**src/rtl/cpu_ctrl_pkg.sv**
```systemverilog
// Shared definitions for the accumulator CPU control unit: state encoding,
// opcode constants, bus source codes and load-strobe bit positions.
package cpu_ctrl_pkg;

    typedef enum logic [3:0] {
        ST_FETCH_AR  = 4'd0,
        ST_FETCH_IR  = 4'd1,
        ST_DECODE    = 4'd2,
        ST_INDIRECT  = 4'd3,
        ST_OPERAND   = 4'd4,
        ST_EXECUTE   = 4'd5,
        ST_WRITEBACK = 4'd6,
        ST_STORE     = 4'd7,
        ST_JUMP      = 4'd8,
        ST_HALT      = 4'd9,
        ST_FAULT     = 4'd10
    } state_e;

    localparam int OPC_STORE = 5;
    localparam int OPC_JMP   = 6;
    localparam int OPC_HALT  = 7;

    localparam int BUS_IDLE = 0;
    localparam int BUS_PC   = 2;
    localparam int BUS_AC   = 4;
    localparam int BUS_IR   = 5;
    localparam int BUS_AR   = 6;
    localparam int BUS_MEM  = 7;

    localparam int LD_AR = 0;
    localparam int LD_PC = 1;
    localparam int LD_DR = 2;
    localparam int LD_AC = 3;
    localparam int LD_IR = 4;
    localparam int LD_TR = 5;

    function automatic logic is_mem_state(input state_e s);
        return (s == ST_FETCH_IR) || (s == ST_INDIRECT) ||
               (s == ST_OPERAND)  || (s == ST_STORE);
    endfunction

endpackage

```
**src/rtl/seq_control_unit.sv**
```systemverilog
// Microsequenced control unit for the accumulator CPU: fetch/decode/execute FSM
// with memory wait-state handshake, indirect addressing, JMP/HALT and timeout fault.
//
// state     | meaning
// FETCH_AR  | PC -> AR
// FETCH_IR  | read instruction, load IR, bump PC
// DECODE    | latch opcode, IR address field -> AR, branch
// INDIRECT  | read effective address into AR
// OPERAND   | read operand into DR
// EXECUTE   | ALU evaluates latched opcode
// WRITEBACK | ALU result -> AC, instruction done
// STORE     | write AC to memory
// JUMP      | AR -> PC
// HALT      | idle until resume
// FAULT     | memory timeout, sticky until reset
module seq_control_unit
    import cpu_ctrl_pkg::*;
#(
    parameter int IR_W    = 8,
    parameter int OPC_W   = 3,
    parameter int SEL_W   = 3,
    parameter int TIMEOUT = 16
) (
    input  logic             clk,
    input  logic             rst_n,
    input  logic [IR_W-1:0]  ir,
    input  logic             mem_ready,
    input  logic             resume,
    output logic [5:0]       load_en,
    output logic             inc_pc,
    output logic             mem_read,
    output logic             mem_write,
    output logic [SEL_W-1:0] bus_sel,
    output logic             alu_enable,
    output logic [OPC_W-1:0] alu_mode,
    output logic             instr_done,
    output logic             halted,
    output logic             fault
);

    localparam int CNT_W = $clog2(TIMEOUT + 1);
    localparam logic [CNT_W-1:0] CNT_LAST = CNT_W'(TIMEOUT - 1);

    state_e             r_state;
    logic [OPC_W-1:0]   r_opc;
    logic [CNT_W-1:0]   r_wait_cnt;

    state_e             w_next;
    logic [OPC_W-1:0]   w_ir_opc;
    logic               w_ir_ind;
    logic               w_mem_state;
    logic               w_timeout;
    logic               w_unused_ir;

    logic [5:0]         w_load_en;
    logic               w_inc_pc;
    logic               w_mem_read;
    logic               w_mem_write;
    logic [SEL_W-1:0]   w_bus_sel;
    logic               w_alu_enable;
    logic [OPC_W-1:0]   w_alu_mode;
    logic               w_instr_done;
    logic               w_halted;
    logic               w_fault;

    // The indirect flag only steers the DECODE branch, so it is consumed directly from ir.
    assign w_ir_opc    = ir[IR_W-2 -: OPC_W];
    assign w_ir_ind    = ir[IR_W-1];
    assign w_unused_ir = ^ir[IR_W-OPC_W-2:0];

    assign w_mem_state = is_mem_state(r_state);
    assign w_timeout   = w_mem_state && !mem_ready && (r_wait_cnt == CNT_LAST);

    function automatic state_e f_dispatch(input logic [OPC_W-1:0] opc);
        if (opc == OPC_W'(OPC_STORE))
            return ST_STORE;
        else if (opc == OPC_W'(OPC_JMP))
            return ST_JUMP;
        else
            return ST_OPERAND;
    endfunction

    always_ff @(posedge clk or negedge rst_n) begin
        if (!rst_n) begin
            r_state    <= ST_FETCH_AR;
            r_opc      <= '0;
            r_wait_cnt <= '0;
        end else begin
            r_state <= w_next;
            if (r_state == ST_DECODE)
                r_opc <= w_ir_opc;
            if (w_next != r_state)
                r_wait_cnt <= '0;
            else if (w_mem_state && !mem_ready)
                r_wait_cnt <= r_wait_cnt + 1'b1;
        end
    end

    always_comb begin
        w_next       = r_state;
        w_load_en    = '0;
        w_inc_pc     = 1'b0;
        w_mem_read   = 1'b0;
        w_mem_write  = 1'b0;
        w_bus_sel    = SEL_W'(BUS_IDLE);
        w_alu_enable = 1'b0;
        w_alu_mode   = '0;
        w_instr_done = 1'b0;
        w_halted     = 1'b0;
        w_fault      = 1'b0;
        case (r_state)
            ST_FETCH_AR: begin
                w_bus_sel        = SEL_W'(BUS_PC);
                w_load_en[LD_AR] = 1'b1;
                w_next           = ST_FETCH_IR;
            end
            ST_FETCH_IR: begin
                w_bus_sel  = SEL_W'(BUS_MEM);
                w_mem_read = 1'b1;
                if (mem_ready) begin
                    w_load_en[LD_IR] = 1'b1;
                    w_inc_pc         = 1'b1;
                    w_next           = ST_DECODE;
                end else if (w_timeout) begin
                    w_next = ST_FAULT;
                end
            end
            ST_DECODE: begin
                w_bus_sel        = SEL_W'(BUS_IR);
                w_load_en[LD_AR] = 1'b1;
                if (w_ir_opc == OPC_W'(OPC_HALT)) begin
                    w_instr_done = 1'b1;
                    w_next       = ST_HALT;
                end else if (w_ir_ind) begin
                    w_next = ST_INDIRECT;
                end else begin
                    w_next = f_dispatch(w_ir_opc);
                end
            end
            ST_INDIRECT: begin
                w_bus_sel  = SEL_W'(BUS_MEM);
                w_mem_read = 1'b1;
                if (mem_ready) begin
                    w_load_en[LD_AR] = 1'b1;
                    w_next           = f_dispatch(r_opc);
                end else if (w_timeout) begin
                    w_next = ST_FAULT;
                end
            end
            ST_OPERAND: begin
                w_bus_sel  = SEL_W'(BUS_MEM);
                w_mem_read = 1'b1;
                if (mem_ready) begin
                    w_load_en[LD_DR] = 1'b1;
                    w_next           = ST_EXECUTE;
                end else if (w_timeout) begin
                    w_next = ST_FAULT;
                end
            end
            ST_EXECUTE: begin
                w_alu_enable = 1'b1;
                w_alu_mode   = r_opc;
                w_next       = ST_WRITEBACK;
            end
            ST_WRITEBACK: begin
                w_load_en[LD_AC] = 1'b1;
                w_instr_done     = 1'b1;
                w_next           = ST_FETCH_AR;
            end
            ST_STORE: begin
                w_bus_sel   = SEL_W'(BUS_AC);
                w_mem_write = 1'b1;
                if (mem_ready) begin
                    w_instr_done = 1'b1;
                    w_next       = ST_FETCH_AR;
                end else if (w_timeout) begin
                    w_next = ST_FAULT;
                end
            end
            ST_JUMP: begin
                w_bus_sel        = SEL_W'(BUS_AR);
                w_load_en[LD_PC] = 1'b1;
                w_instr_done     = 1'b1;
                w_next           = ST_FETCH_AR;
            end
            ST_HALT: begin
                w_halted = 1'b1;
                if (resume)
                    w_next = ST_FETCH_AR;
            end
            ST_FAULT: begin
                w_fault = 1'b1;
            end
            default: begin
                w_next = ST_FETCH_AR;
            end
        endcase
    end

    // Gate with rst_n so nothing strobes while reset is held, even though the
    // reset state itself (FETCH_AR) would otherwise decode to PC -> AR.
    assign load_en    = rst_n ? w_load_en    : '0;
    assign inc_pc     = rst_n & w_inc_pc;
    assign mem_read   = rst_n & w_mem_read;
    assign mem_write  = rst_n & w_mem_write;
    assign bus_sel    = rst_n ? w_bus_sel    : '0;
    assign alu_enable = rst_n & w_alu_enable;
    assign alu_mode   = rst_n ? w_alu_mode   : '0;
    assign instr_done = rst_n & w_instr_done;
    assign halted     = rst_n & w_halted;
    assign fault      = rst_n & w_fault;

endmodule

```
**config.mk**
```make
export PLATFORM = ihp-sg13g2
export DESIGN_NAME = seq_control_unit
export DESIGN_NICKNAME = d
export VERILOG_FILES = /design/src/rtl/cpu_ctrl_pkg.sv /design/src/rtl/seq_control_unit.sv
export SDC_FILE = /design/constraint.sdc
export NUM_CORES = 1
export LEC_CHECK = 0
export ABC_AREA = 0
export BUFFER_PORTS_ARGS = -buffer_cell sg13g2_buf_1
export CELL_PAD_IN_SITES_DETAIL_PLACEMENT = 1
export CELL_PAD_IN_SITES_GLOBAL_PLACEMENT = 2
export CORE_UTILIZATION = 34
export CTS_CLUSTER_SIZE = 4
export DETAILED_ROUTE_END_ITERATION = 16
export PLACE_DENSITY = 0.95
export SLEW_MARGIN = 20
export SYNTH_ARGS = -nofsm -noshare
export SYNTH_HDL_FRONTEND = slang
export SYNTH_SLANG_ARGS = --single-unit
```
**constraint.sdc**
```tcl
create_clock -name clk -period 3.4 [get_ports clk]
set_clock_uncertainty 0.15 [all_clocks]
set_input_delay 0 -clock clk [delete_from_list [all_inputs] [get_ports clk]]
set_output_delay 0 -clock clk [all_outputs]
set_load 0.03 [all_outputs]
```
# Word level (Yosys, flattened, before mapping)
# Cells that the tools add are included.
# word_totals
reg_bits,12
output_inout_bits,19
word_cells,72
# op_classes
n_addsub,1
n_eq_ne,17
muxes,33
bitwise_logic,7
n_reduce_logical,11
# op_table
op,n
$mux 4,12
$pmux 4 s9,1
$eq 4x3->1 const B,4
$eq 3x3->1 const B,5
$mux 5,3
$pmux 3 s5,1
$eq 4x4->1 const B,3
$mux 1,11
$mux 3,3
$eq 4x2->1 const B,2
$and 1x1->1,7
$add 5x1->5 const B,1
$eq 5x4->1 const B,1
$eq 4x1->1 const B,1
$logic_not 4->1,1
$ne 4x4->1,1
$reduce_or 2->1,2
$logic_or 1x1->1,3
$pmux 1 s3,1
$reduce_or 3->1,1
$logic_and 1x1->1,2
$pmux 1 s2,1
$reduce_bool 2->1,1
$logic_not 1->1,1

# Depth between registers and ports, before layout
# Gate-level depths: netlist of the first run.
# depth
word_depth,11
mapped_depth,9

# Worst setup path before layout of the first run
# OpenSTA, ideal clock, no wires.
# synth_timing
path_kind,register to register
start,reg r_wait_cnt[0]
end,reg r_wait_cnt[0]
setup_ps,128
arrival_time_ps,1123
setup_slack_ps,1999
stages_incl_launch_ff,8
n_path_buf,1
cell_sequence,dfrbpq_1 nand4_1 or2_1 buf_4 a221oi_1 a21oi_1 o21ai_1 o21ai_1
# synth_via
elab_chain_len,7
# synth_rtl
item,line,rtl
from (decl),seq_control_unit.sv:46,logic [CNT_W-1:0] r_wait_cnt;
from (signal assigned),seq_control_unit.sv:95,r_wait_cnt <= r_wait_cnt + 1'b1;
$eq 5x4->1,seq_control_unit.sv:72,assign w_timeout = w_mem_state && !mem_ready && (r_wait_cnt == CNT_LAST);
$logic_and 1x1->1,seq_control_unit.sv:72,
$mux 4,-,
"$mux 4, on equally long branches",-,
$pmux 4 s9,seq_control_unit.sv:111,case (r_state)
$ne 4x4->1,seq_control_unit.sv:92,if (w_next != r_state)
$mux 5 or $reduce_bool 2->1 (tied branches),-,
# Parallel ways exist; a longest one is shown, timed or not. The select of a mux whose other input is x is not followed.
# A chain may end at the register's enable or synchronous reset.

# Final worst setup path of the first run
# layout_timing
start,reg r_state[2]
end,reg r_wait_cnt[4]
# layout_via
elab_chain_len,11
# layout_rtl
item,line,rtl
from (decl),seq_control_unit.sv:44,state_e r_state;
from (signal assigned),seq_control_unit.sv:89,r_state <= w_next;
$eq 4x1->1 or $eq 4x2->1 (tied branches),"cpu_ctrl_pkg.sv:38, seq_control_unit.sv:111",
$logic_or 1x1->1 (2 in series),cpu_ctrl_pkg.sv:38,return (s == ST_FETCH_IR) || (s == ST_INDIRECT) ||
$logic_or 1x1->1,cpu_ctrl_pkg.sv:39,(s == ST_OPERAND) || (s == ST_STORE);
$logic_and 1x1->1,"seq_control_unit.sv:72, seq_control_unit.sv:94",
$logic_and 1x1->1,seq_control_unit.sv:72,
$mux 4,-,
"$mux 4, on equally long branches",-,
$pmux 4 s9,seq_control_unit.sv:111,
$ne 4x4->1,seq_control_unit.sv:92,
$mux 5 or $reduce_bool 2->1 (tied branches),-,
# Parallel ways exist; a longest one is shown, timed or not.

==> metrics.md, run 1 <==
| Metric | Value |
|---|---|
| # setup viols final | 0 |
| Initial Util | 36.18% |
| Routed length per placed instance | 26.02 um |
| Layout Cells excl Fill | 192 |
| Synth area leader | dfrbpq_1 |
| Clk Latency, worst-skew pair | 0.17 ns |
| Run status | finished, final reports clean |
| Via density | 6.286 |
| Tap Cells | 0 |
| Seq pwr share | 40.4% |
| Final hold slack | 0.06199 ns |
| Final hold vios | 0 |
| Seq/Total Area, Yosys | 29.84% |
| WS Path Type | flip-flop to flip-flop |
| Vias in the first global route | 1310 |
| # IOs | 31 |
| Detailed Route Iter0 Violations | 82 |
| Number of diodes | 0 |
| Power, Total | 0.7351 mW |
| Tcrit/Tclk final | 50.40% |
| Max-fanout violation count | 0 |
| Synthesis Warnings | 1 |
| Residual DRC | 0 |
| Die Area | 12350 um2 |
| Routed length on Metal4 | 120 um |
| Gr usage total | 5.874% |
| Top cells by count, synth | o21ai_1, nor2_1, nand2_1, dfrbpq_1 |
| Area occupied by multi-input gates | 1221 um2 |
| CTS root buf | buf_4 |
| Vias | 1207 |
| Reg clk slew, reported paths | 0.05 ns |
| Synth top area share | 29.84% |
| Core footprint | 5447 um2 |
| Fill cell count | 438 |
| Util after Layout | 40.71% |
| Total grt overflow | 0 |
| Overall routed net length | 4995 um |
| Worst-Margin Slew | 0.3130 ns |
| Startpoint Class | flip-flop |
| Resize count post-CTS | 0 |
| PD cells | 331.5 nW/um2 |
| Syn Nets | 175 |
| Area growth, synth to finish | 12.52% |
| Sink Count | 12 |
| HP Class | input pin to flip-flop |
| Max Clock Freq | 583.6 MHz |
| Final Slew Violations | 0 |
| H-tree depth | 1 |
| Internal | 0.4318 mW |
| Crit path max fanout | 7 |
| Initial antenna violation count | 0 |
| Yosys reg bits | 12 |
| RSZ-0062 raised after global routing | no |
| Die Height | 111.1 um |
| Cell with the most instances after synthesis | o21ai_1 |
| Sequential cell area | 587.9 um2 |
| Detailed Place HPWL | 4098 um |
| TritonCTS clock tree | built |
| Clock buffer count from CTS | 3 |
| # Max-Cap Violations | 0 |
| CTS max path bufs | 2 |
| Unique cell type count in the Yosys netlist | 27 |
| Crit path required time | 3.29 ns |
| Synth Flop Type | dfrbpq_1 |
| Slew margin rel. | 87.52% |
| First-pass GRT wire length | 8316 um |
| Routed length on Metal3 | 2209 um |
| Routability congestion estimate | 0.5168 |
| VDD IR max | 1.718 mV |
| Placed cell count | 185 |
| Metal2 wire length | 2665 um |
| Net Sw Power | 0.3031 mW |
| Switching share of total power | 41.23% |
| Die width | 111.1 um |
| CP Capture Type | flip-flop |
| Post-Syn Area | 1970 um2 |
| Arr. time, crit path | 1.61 ns |
| Top post-synthesis cells by area | dfrbpq_1, o21ai_1, nor2_1 |
| Remaining antenna violation count | 0 |
| Nets@finish | 206 |
| Minimum clock period | 1.714 ns |
| TritonRoute pass-1 iters | 4 |
| Fraction of layout cells with a size suffix above 1 | 2.083% |
| Rows | 19 |
| Largest net degree at the start of global routing | 9 |
| # port buffers | 25 |
| Static leakage | 185.9 nW |
| Mean post-synth cell area | 12.09 um2 |
| Setup TNS | 0 ns |
| Clock Power Share | 8.7% |
| Syn Inst Count | 163 |
| Comb power frac | 51.0% |
-- power groups by stage --
stage	registers (mW)	logic, mW	clock network [mW]
2_1_floorplan	0.281	0.297	0
3_3_place_gp	0.297	0.356	0
3_5_place_dp	0.300	0.373	0
4_1_cts	0.297	0.377	0.0654
5_1_grt	0.302	0.416	0.0689
6_report	0.297	0.375	0.0636
-- path summary, 6_finish.rpt --
path,slack [ns],from,cells after the start,end
max,1.69,r_state[2]$_DFF_PN0_,7,r_wait_cnt[4]$_DFFE_PN0P_
min,0.06,ir[7],4,r_state[2]$_DFF_PN0_
max reg2reg,1.69,r_state[2]$_DFF_PN0_,7,r_wait_cnt[4]$_DFFE_PN0P_
min reg2reg,0.19,r_opc[0]$_DFFE_PN0P_,1,r_opc[0]$_DFFE_PN0P_
max in group asynchronous,2.69,rst_n,3,r_wait_cnt[0]$_DFFE_PN0P_
min in group asynchronous,0.12,rst_n,2,r_opc[1]$_DFFE_PN0P_
-- sequential cells by signal, summed over array words and instances (netlist names) --
signal,count
r_state,4
r_wait_cnt,5
r_opc,3
-- routing by layer --
metal	track usage (%)	vias up	share of wire, %
Metal2	15.25	555	53
Metal5	0	-	0
Metal1	-	628	-
Metal4	0.2723	0	2.4
Metal3	8.825	24	44
-- timing repair --
item,in CTS,in global routing
hold buffers,4,0
endpoints found under the hold margin,4,0
setup buffers,0,0
-- layout make-up --
class / count / area share, %
multi-input combinational: 130 / 55.07
sequential: 12 / 26.51
tie: 1 / 0.3273
clock buffer: 3 / 1.964
timing repair buffer: 39 / 14.40
inverter: 7 / 1.718
-- cell families after synthesis --
| family | after synthesis | synth area share [%] |
|---|---|---|
| other | 1 | 0.3683 |
| AO/OA/AOI/OAI | 37 | 18.23 |
| XOR/XNOR | 1 | 0.7367 |
| AND/OR/NAND/NOR | 89 | 40.24 |
| flip-flops | 12 | 29.84 |
| multiplexers | 3 | 2.763 |
| buffers and inverters | 20 | 7.827 |
-- metrics by stage --
step	setup WS (ns)	instance area, um2
after floorplan	1.999	1970
after global placement	1.710	2108
after detailed placement	1.694	2108
after CTS	1.673	2217
after global routing	1.504	2217
final	1.686	2217
-- critical path, stage by stage (launching register included) --
cell	delay, ns
dfrbpq_1	0.26
buf_1	0.17
or2_1	0.18
or2_1	0.18
nor2_1	0.10
nor4_2	0.31
nand3b_1	0.15
a21oi_1	0.08
-- layout by cell type, fill, tap and decap left out, drive strengths merged, types with 4 or more instances in the layout --
cell type / instances
buf: 38
o21ai: 19
nor2: 18
nand2: 16
dfrbpq: 12
a21oi: 11
and2: 11
nor3: 10
nor2b: 7
inv: 7
nor4: 7
nand2b: 5
or2: 4
nand4: 4
dlygate4sd3: 4
Power figures use the tool's default switching activity.
==> run 2, diff against run 1 <==
Settings changed: CORE_UTILIZATION 34 to 32, PLACE_DENSITY 0.95 to 0.92.
Clock period 3.4 ns to 1.7 ns, I/O delays scaled along.
==> run 2 against run 1 <==
Sequential share of layout area fell by 0.45 points. Sequential power rose by 100%. Critical path depth did not move. First-iteration DRC count rose by 18%. Largest power group unchanged. Total power rose by 110%. Core utilization fell by 2.2 points. Die area rose by 4.3%. Cell count rose by 3.6%.
==> metrics.md, run 2 (synthesis gave the netlist of run 1 again) <==
| Metric | Value |
|---|---|
| Max-fanout violation count | 0 |
| Via density | 6.211 |
| First-pass GRT wire length | 8323 um |
| Static leakage | 212.6 nW |
| Crit. path cell count | 7 |
| PD cells | 671.0 nW/um2 |
| Detailed Place HPWL | 4233 um |
| Vias in the first global route | 1332 |
| Seq pwr share | 39.7% |
| Clock buffer count from CTS | 3 |
| # port buffers | 25 |
| Die width | 113.5 um |
| Clock Power Share | 8.4% |
| Tcrit/Tclk final | 91.33% |
| TritonCTS clock tree | built |
| Sink Count | 12 |
| Total grt overflow | 0 |
| VDD IR max | 3.677 mV |
| Reg2Reg Depth | 7 |
| Die Height | 113.5 um |
| # Max-Cap Violations | 0 |
| Arr. time, crit path | 1.45 ns |
| Worst setup path start | r_wait_cnt[0]$_DFFE_PN0P_ |
| Largest net degree at the start of global routing | 9 |
| Gr usage total | 5.820% |
| Core footprint | 5879 um2 |
| Crit path cell chain | nand4_1 -> or2_1 -> a221oi_1 -> and3_1 -> o21ai_1 -> buf_2 -> o21ai_1 |
| Final Slew Violations | 0 |
| Worst path most repeated cell | o21ai_1 |
| CP delay by family, top | simple AND/OR/NAND/NOR gates |
| Worst-Margin Slew | 0.2933 ns |
| CTS max path bufs | 2 |
| Most common cell after layout, fill and taps aside | buf_1 |
| Worst setup margin | 0.1473 ns |
| Clk Latency, worst-skew pair | 0.18 ns |
| Reg clk slew, reported paths | 0.05 ns |
| TritonRoute pass-1 iters | 4 |
| Comb power frac | 52.0% |
| Max stage delay on crit path | 0.25 ns |
| Slew margin rel. | 88.30% |
| WS Path Type | flip-flop to flip-flop |
| Pre-CTS WS | 0.08463 ns |
| Tap Cells | 0 |
| Nets@finish | 213 |
| Biggest regs | r_wait_cnt: 5 flops, r_state: 4 flops, r_opc: 3 flops |
| Area growth, synth to finish | 14.83% |
| Initial antenna violation count | 0 |
| Routed length per placed instance | 25.86 um |
| Remaining antenna violation count | 0 |
| CTS root buf | buf_4 |
| Crit path max fanout | 7 |
| HP Class | input pin to flip-flop |
| Max Clock Freq | 644.0 MHz |
| FF-to-FF setup slack | 0.15 ns |
| Largest register FFs | 5 |
| Critical path destination | r_wait_cnt[0]$_DFFE_PN0P_ |
| Slowest CP cell | dfrbpq_1 |
| Vias | 1236 |
| Final hold vios | 0 |
| Crit path required time | 1.60 ns |
| Residual DRC | 0 |
| RSZ-0062 raised after global routing | no |
| CP Capture Type | flip-flop |
| Number of diodes | 0 |
| Die Area | 12880 um2 |
| Fraction of layout cells with a size suffix above 1 | 3.015% |
| Run status | finished, final reports clean |
| Critical R2R Capture | r_wait_cnt[0]$_DFFE_PN0P_ |
| Detailed Route Iter0 Violations | 97 |
| Dpl cell area | 2159 um2 |
| Finished Cell Area | 2263 um2 |
| Net Sw Power | 0.6270 mW |
| Routability congestion estimate | 0.5048 |
| # setup viols final | 0 |
| Setup TNS | 0 ns |
| Internal | 0.8911 mW |
| # IOs | 31 |
| Most frequent cells in the layout | buf_1, o21ai_1, nor2_1 |
| Minimum clock period | 1.553 ns |
| Overall routed net length | 5147 um |
| Buf/Inv on CP | 1 |
| Power, Total | 1.518 mW |
| Biggest register | r_wait_cnt |
| Initial Util | 33.52% |
| Rows | 20 |
| Switching share of total power | 41.29% |
| H-tree depth | 1 |
| Reg-to-Reg Start | r_wait_cnt[0]$_DFFE_PN0P_ |
| Startpoint Class | flip-flop |
-- run 2: cell count changes in the layout (fill, tap and decap cells not counted) --
| cell | change |
|---|---|
| dfrbpq_1 | -1 |
| buf_1 | +7 |
| dfrbpq_2 | +1 |
| dlygate4sd3_1 | -1 |
| buf_2 | +1 |
-- run 2: cell type report --
type	instances	area, um2
Multi-Input combinational cell	130	1221
Inverter	7	38.10
Sequential cell	12	589.7
Clock buffer	3	43.55
Fill cell	462	3616
Timing Repair Buffer	46	362.9
Tie cell	1	7.258
-- run 2: timing repair --
action / CTS / global route
setup endpoints to repair: 0 / 6
hold endpoints to repair: 3 / 0
setup buffers: 0 / 1
resized for setup: 0 / 1
hold buffers: 3 / 0
-- run 2: power groups by stage --
stage / sequential (mW) / combinational (mW) / clock [mW]
after CTS: 0.599 / 0.771 / 0.131
final: 0.602 / 0.789 / 0.127
after global placement: 0.597 / 0.734 / 0
after floorplan: 0.562 / 0.595 / 0
after global routing: 0.615 / 0.874 / 0.144
after detailed placement: 0.605 / 0.763 / 0
-- run 2: layer usage --
metal   share of wire [%]  global-route usage, %  vias to the layer above  routed length (um)
Metal3                 45                  9.114                       26                2303
Metal1                  -                      -                      645                   -
Metal2                 52                  14.83                      565                2699
Metal5                  0                      0                        -                   0
Metal4                2.8                      0                        0                 144
-- run 2: tightest hold or removal path, stage by stage --
cell      delay, ns
buf_1          0.08
nor4_1         0.07
a221oi_1       0.13
o21ai_1        0.06
-- run 2: how the worst min path moves through the flow --
| stage | startpoint | endpoint | slack [ns] | cells past startpoint |
|---|---|---|---|---|
| CTS | ir[7] | r_state[2]$_DFF_PN0_ | 0.04 | 4 |
| finish | ir[7] | r_state[2]$_DFF_PN0_ | 0.05 | 4 |
| detailed placement | ir[5] | r_opc[1]$_DFFE_PN0P_ | 0.06 | 2 |
| floorplan | rst_n | r_opc[0]$_DFFE_PN0P_ | -0.05 | 0 |
| global route | ir[7] | r_state[2]$_DFF_PN0_ | 0.08 | 4 |
| global placement | ir[5] | r_opc[1]$_DFFE_PN0P_ | 0.06 | 2 |
-- run 2: stage by stage --
step,util [%],hold WS [ns],cells
final,38.49,0.05252,199
after CTS,38.30,0.03912,198
after global routing,38.49,0.07863,199
after floorplan,-,-0.05299,163
after detailed placement,36.73,0.06198,192
after global placement,36.73,0.05716,192
==> run 3, diff against run 2 <==
Settings changed: ABC_AREA 0 to not set, MAX_ROUTING_LAYER set to Metal4.
==> run 3 against run 2 <==
First-iteration DRC count increased by 10%. Maximum frequency rose by 0.12%. Sequential share of layout area stayed put. Global-route usage increased by 2.3 points. Core utilization did not move. Via count up 0.24%. Hold slack better by 0.0026 ns. Cell count unchanged. Wire length is essentially flat. Clock power hardly changed. Critical path type unchanged. Critical endpoint unchanged. Largest cell class unchanged.
==> metrics.md, run 3 (synthesis gave the netlist of run 1 again) <==
| Metric | Value |
|---|---|
| Run status | finished, final reports clean |
| Initial antenna violation count | 0 |
| Nets@finish | 213 |
| Clk Latency, worst-skew pair | 0.17 ns |
| Final hold slack | 0.05513 ns |
| Most common cell after layout, fill and taps aside | buf_1 |
| First-pass GRT wire length | 8344 um |
| Fill cell count | 462 |
| Core footprint | 5879 um2 |
| Setup TNS | 0 ns |
| Detailed Place HPWL | 4233 um |
| Vias | 1239 |
| Die Area | 12880 um2 |
| H-tree depth | 1 |
| # Max-Cap Violations | 0 |
| Initial Util | 33.52% |
| Routed length per placed instance | 25.86 um |
| Vias in the first global route | 1334 |
| Crit path required time | 1.60 ns |
| Crit path max fanout | 7 |
| # setup viols final | 0 |
| Fraction of layout cells with a size suffix above 1 | 3.015% |
| Residual DRC | 0 |
| CTS root buf | buf_4 |
| Final Slew Violations | 0 |
| Max-fanout violation count | 0 |
| Arr. time, crit path | 1.45 ns |
| Reg2Reg Depth | 7 |
| Number of diodes | 0 |
| Reg clk slew, reported paths | 0.05 ns |
| Largest register FFs | 5 |
| Overall routed net length | 5146 um |
| Minimum clock period | 1.551 ns |
| Die width | 113.5 um |
| Static leakage | 212.6 nW |
| # port buffers | 25 |
| VDD IR max | 3.659 mV |
| Rows | 20 |
| Total grt overflow | 0 |
| Dpl cell area | 2159 um2 |
| WS Path Type | flip-flop to flip-flop |
| Gr usage total | 8.101% |
| Tcrit/Tclk final | 91.22% |
| Max Clock Freq | 644.8 MHz |
| Largest net degree at the start of global routing | 9 |
| RSZ-0062 raised after global routing | no |
| TritonCTS clock tree | built |
| Worst-Margin Slew | 0.2937 ns |
| Remaining antenna violation count | 0 |
| Die Height | 113.5 um |
| Power, Total | 1.515 mW |
| Most frequent cells in the layout | buf_1, o21ai_1, nor2_1 |
| Worst setup margin | 0.1492 ns |
| Finished Cell Area | 2263 um2 |
| # IOs | 31 |
| CP Capture Type | flip-flop |
| HP Class | input pin to flip-flop |
| TritonRoute pass-1 iters | 4 |
| CTS max path bufs | 2 |
| Pre-CTS WS | 0.08463 ns |
| Sink Count | 12 |
| Detailed Route Iter0 Violations | 107 |
| Hold path cells | 4 |
| Final hold vios | 0 |
| Clock buffer count from CTS | 3 |
| Area growth, synth to finish | 14.83% |
| Biggest register | r_wait_cnt |
| Startpoint Class | flip-flop |
| Tap Cells | 0 |
| Biggest regs | r_wait_cnt: 5 flops, r_state: 4 flops, r_opc: 3 flops |
| Slew margin rel. | 88.29% |
| Routability congestion estimate | 0.6258 |
| PD cells | 669.5 nW/um2 |
| Via density | 6.226 |
## run 3: worst max-delay path, cell delays in order, from the launching register on
cell and delay (ns):
dfrbpq_1 0.25, nand4_1 0.19, or2_1 0.16, a221oi_1 0.24, and3_1 0.18, o21ai_1 0.06, buf_2 0.11, o21ai_1 0.09
## run 3: final cells by class
cell class	count	area, um2	area share [%]
sequential	12	589.7	26.06
multi-input combinational	130	1221	53.97
clock buffer	3	43.55	1.925
tie	1	7.258	0.3208
timing repair buffer	46	362.9	16.04
inverter	7	38.10	1.684
## run 3: power breakdown
part	internal (mW)	total (mW)	switching (mW)
clock	0.0650	0.126	0.0611
combinational	0.304	0.787	0.483
sequential	0.522	0.601	0.0793
## run 3: routing by layer
metal / vias to the layer above / routed length (um) / share of wire [%] / global-route usage (%)
Metal5: - / 0 / 0 / -
Metal3: 35 / 2283 / 44 / 9.086
Metal4: 0 / 165 / 3.2 / 0
Metal2: 557 / 2698 / 52 / 14.91
Metal1: 647 / - / - / -
## run 3: metrics by stage
step | util, % | instances
2_1_floorplan | - | 163
3_3_place_gp | 36.73 | 192
3_5_place_dp | 36.73 | 192
4_1_cts | 38.30 | 198
5_1_grt | 38.49 | 199
6_report | 38.49 | 199
## run 3: worst paths after layout
kind / from / end / slack [ns]
setup / recovery: r_wait_cnt[0]$_DFFE_PN0P_ / r_wait_cnt[0]$_DFFE_PN0P_ / 0.15
hold / removal: ir[7] / r_state[2]$_DFF_PN0_ / 0.06
setup reg to reg: r_wait_cnt[0]$_DFFE_PN0P_ / r_wait_cnt[0]$_DFFE_PN0P_ / 0.15
hold reg to reg: r_wait_cnt[3]$_DFFE_PN0P_ / r_wait_cnt[3]$_DFFE_PN0P_ / 0.19
max in group asynchronous: rst_n / r_wait_cnt[1]$_DFFE_PN0P_ / 1.24
min in group asynchronous: rst_n / r_state[0]$_DFF_PN0_ / 0.12
## run 3: repair_timing
action | in CTS | in global routing
hold buffers | 3 | 0
setup buffers | 0 | 1
gates resized for setup | 0 | 1
endpoints found under the setup margin | 0 | 6
endpoints found under the hold margin | 3 | 0
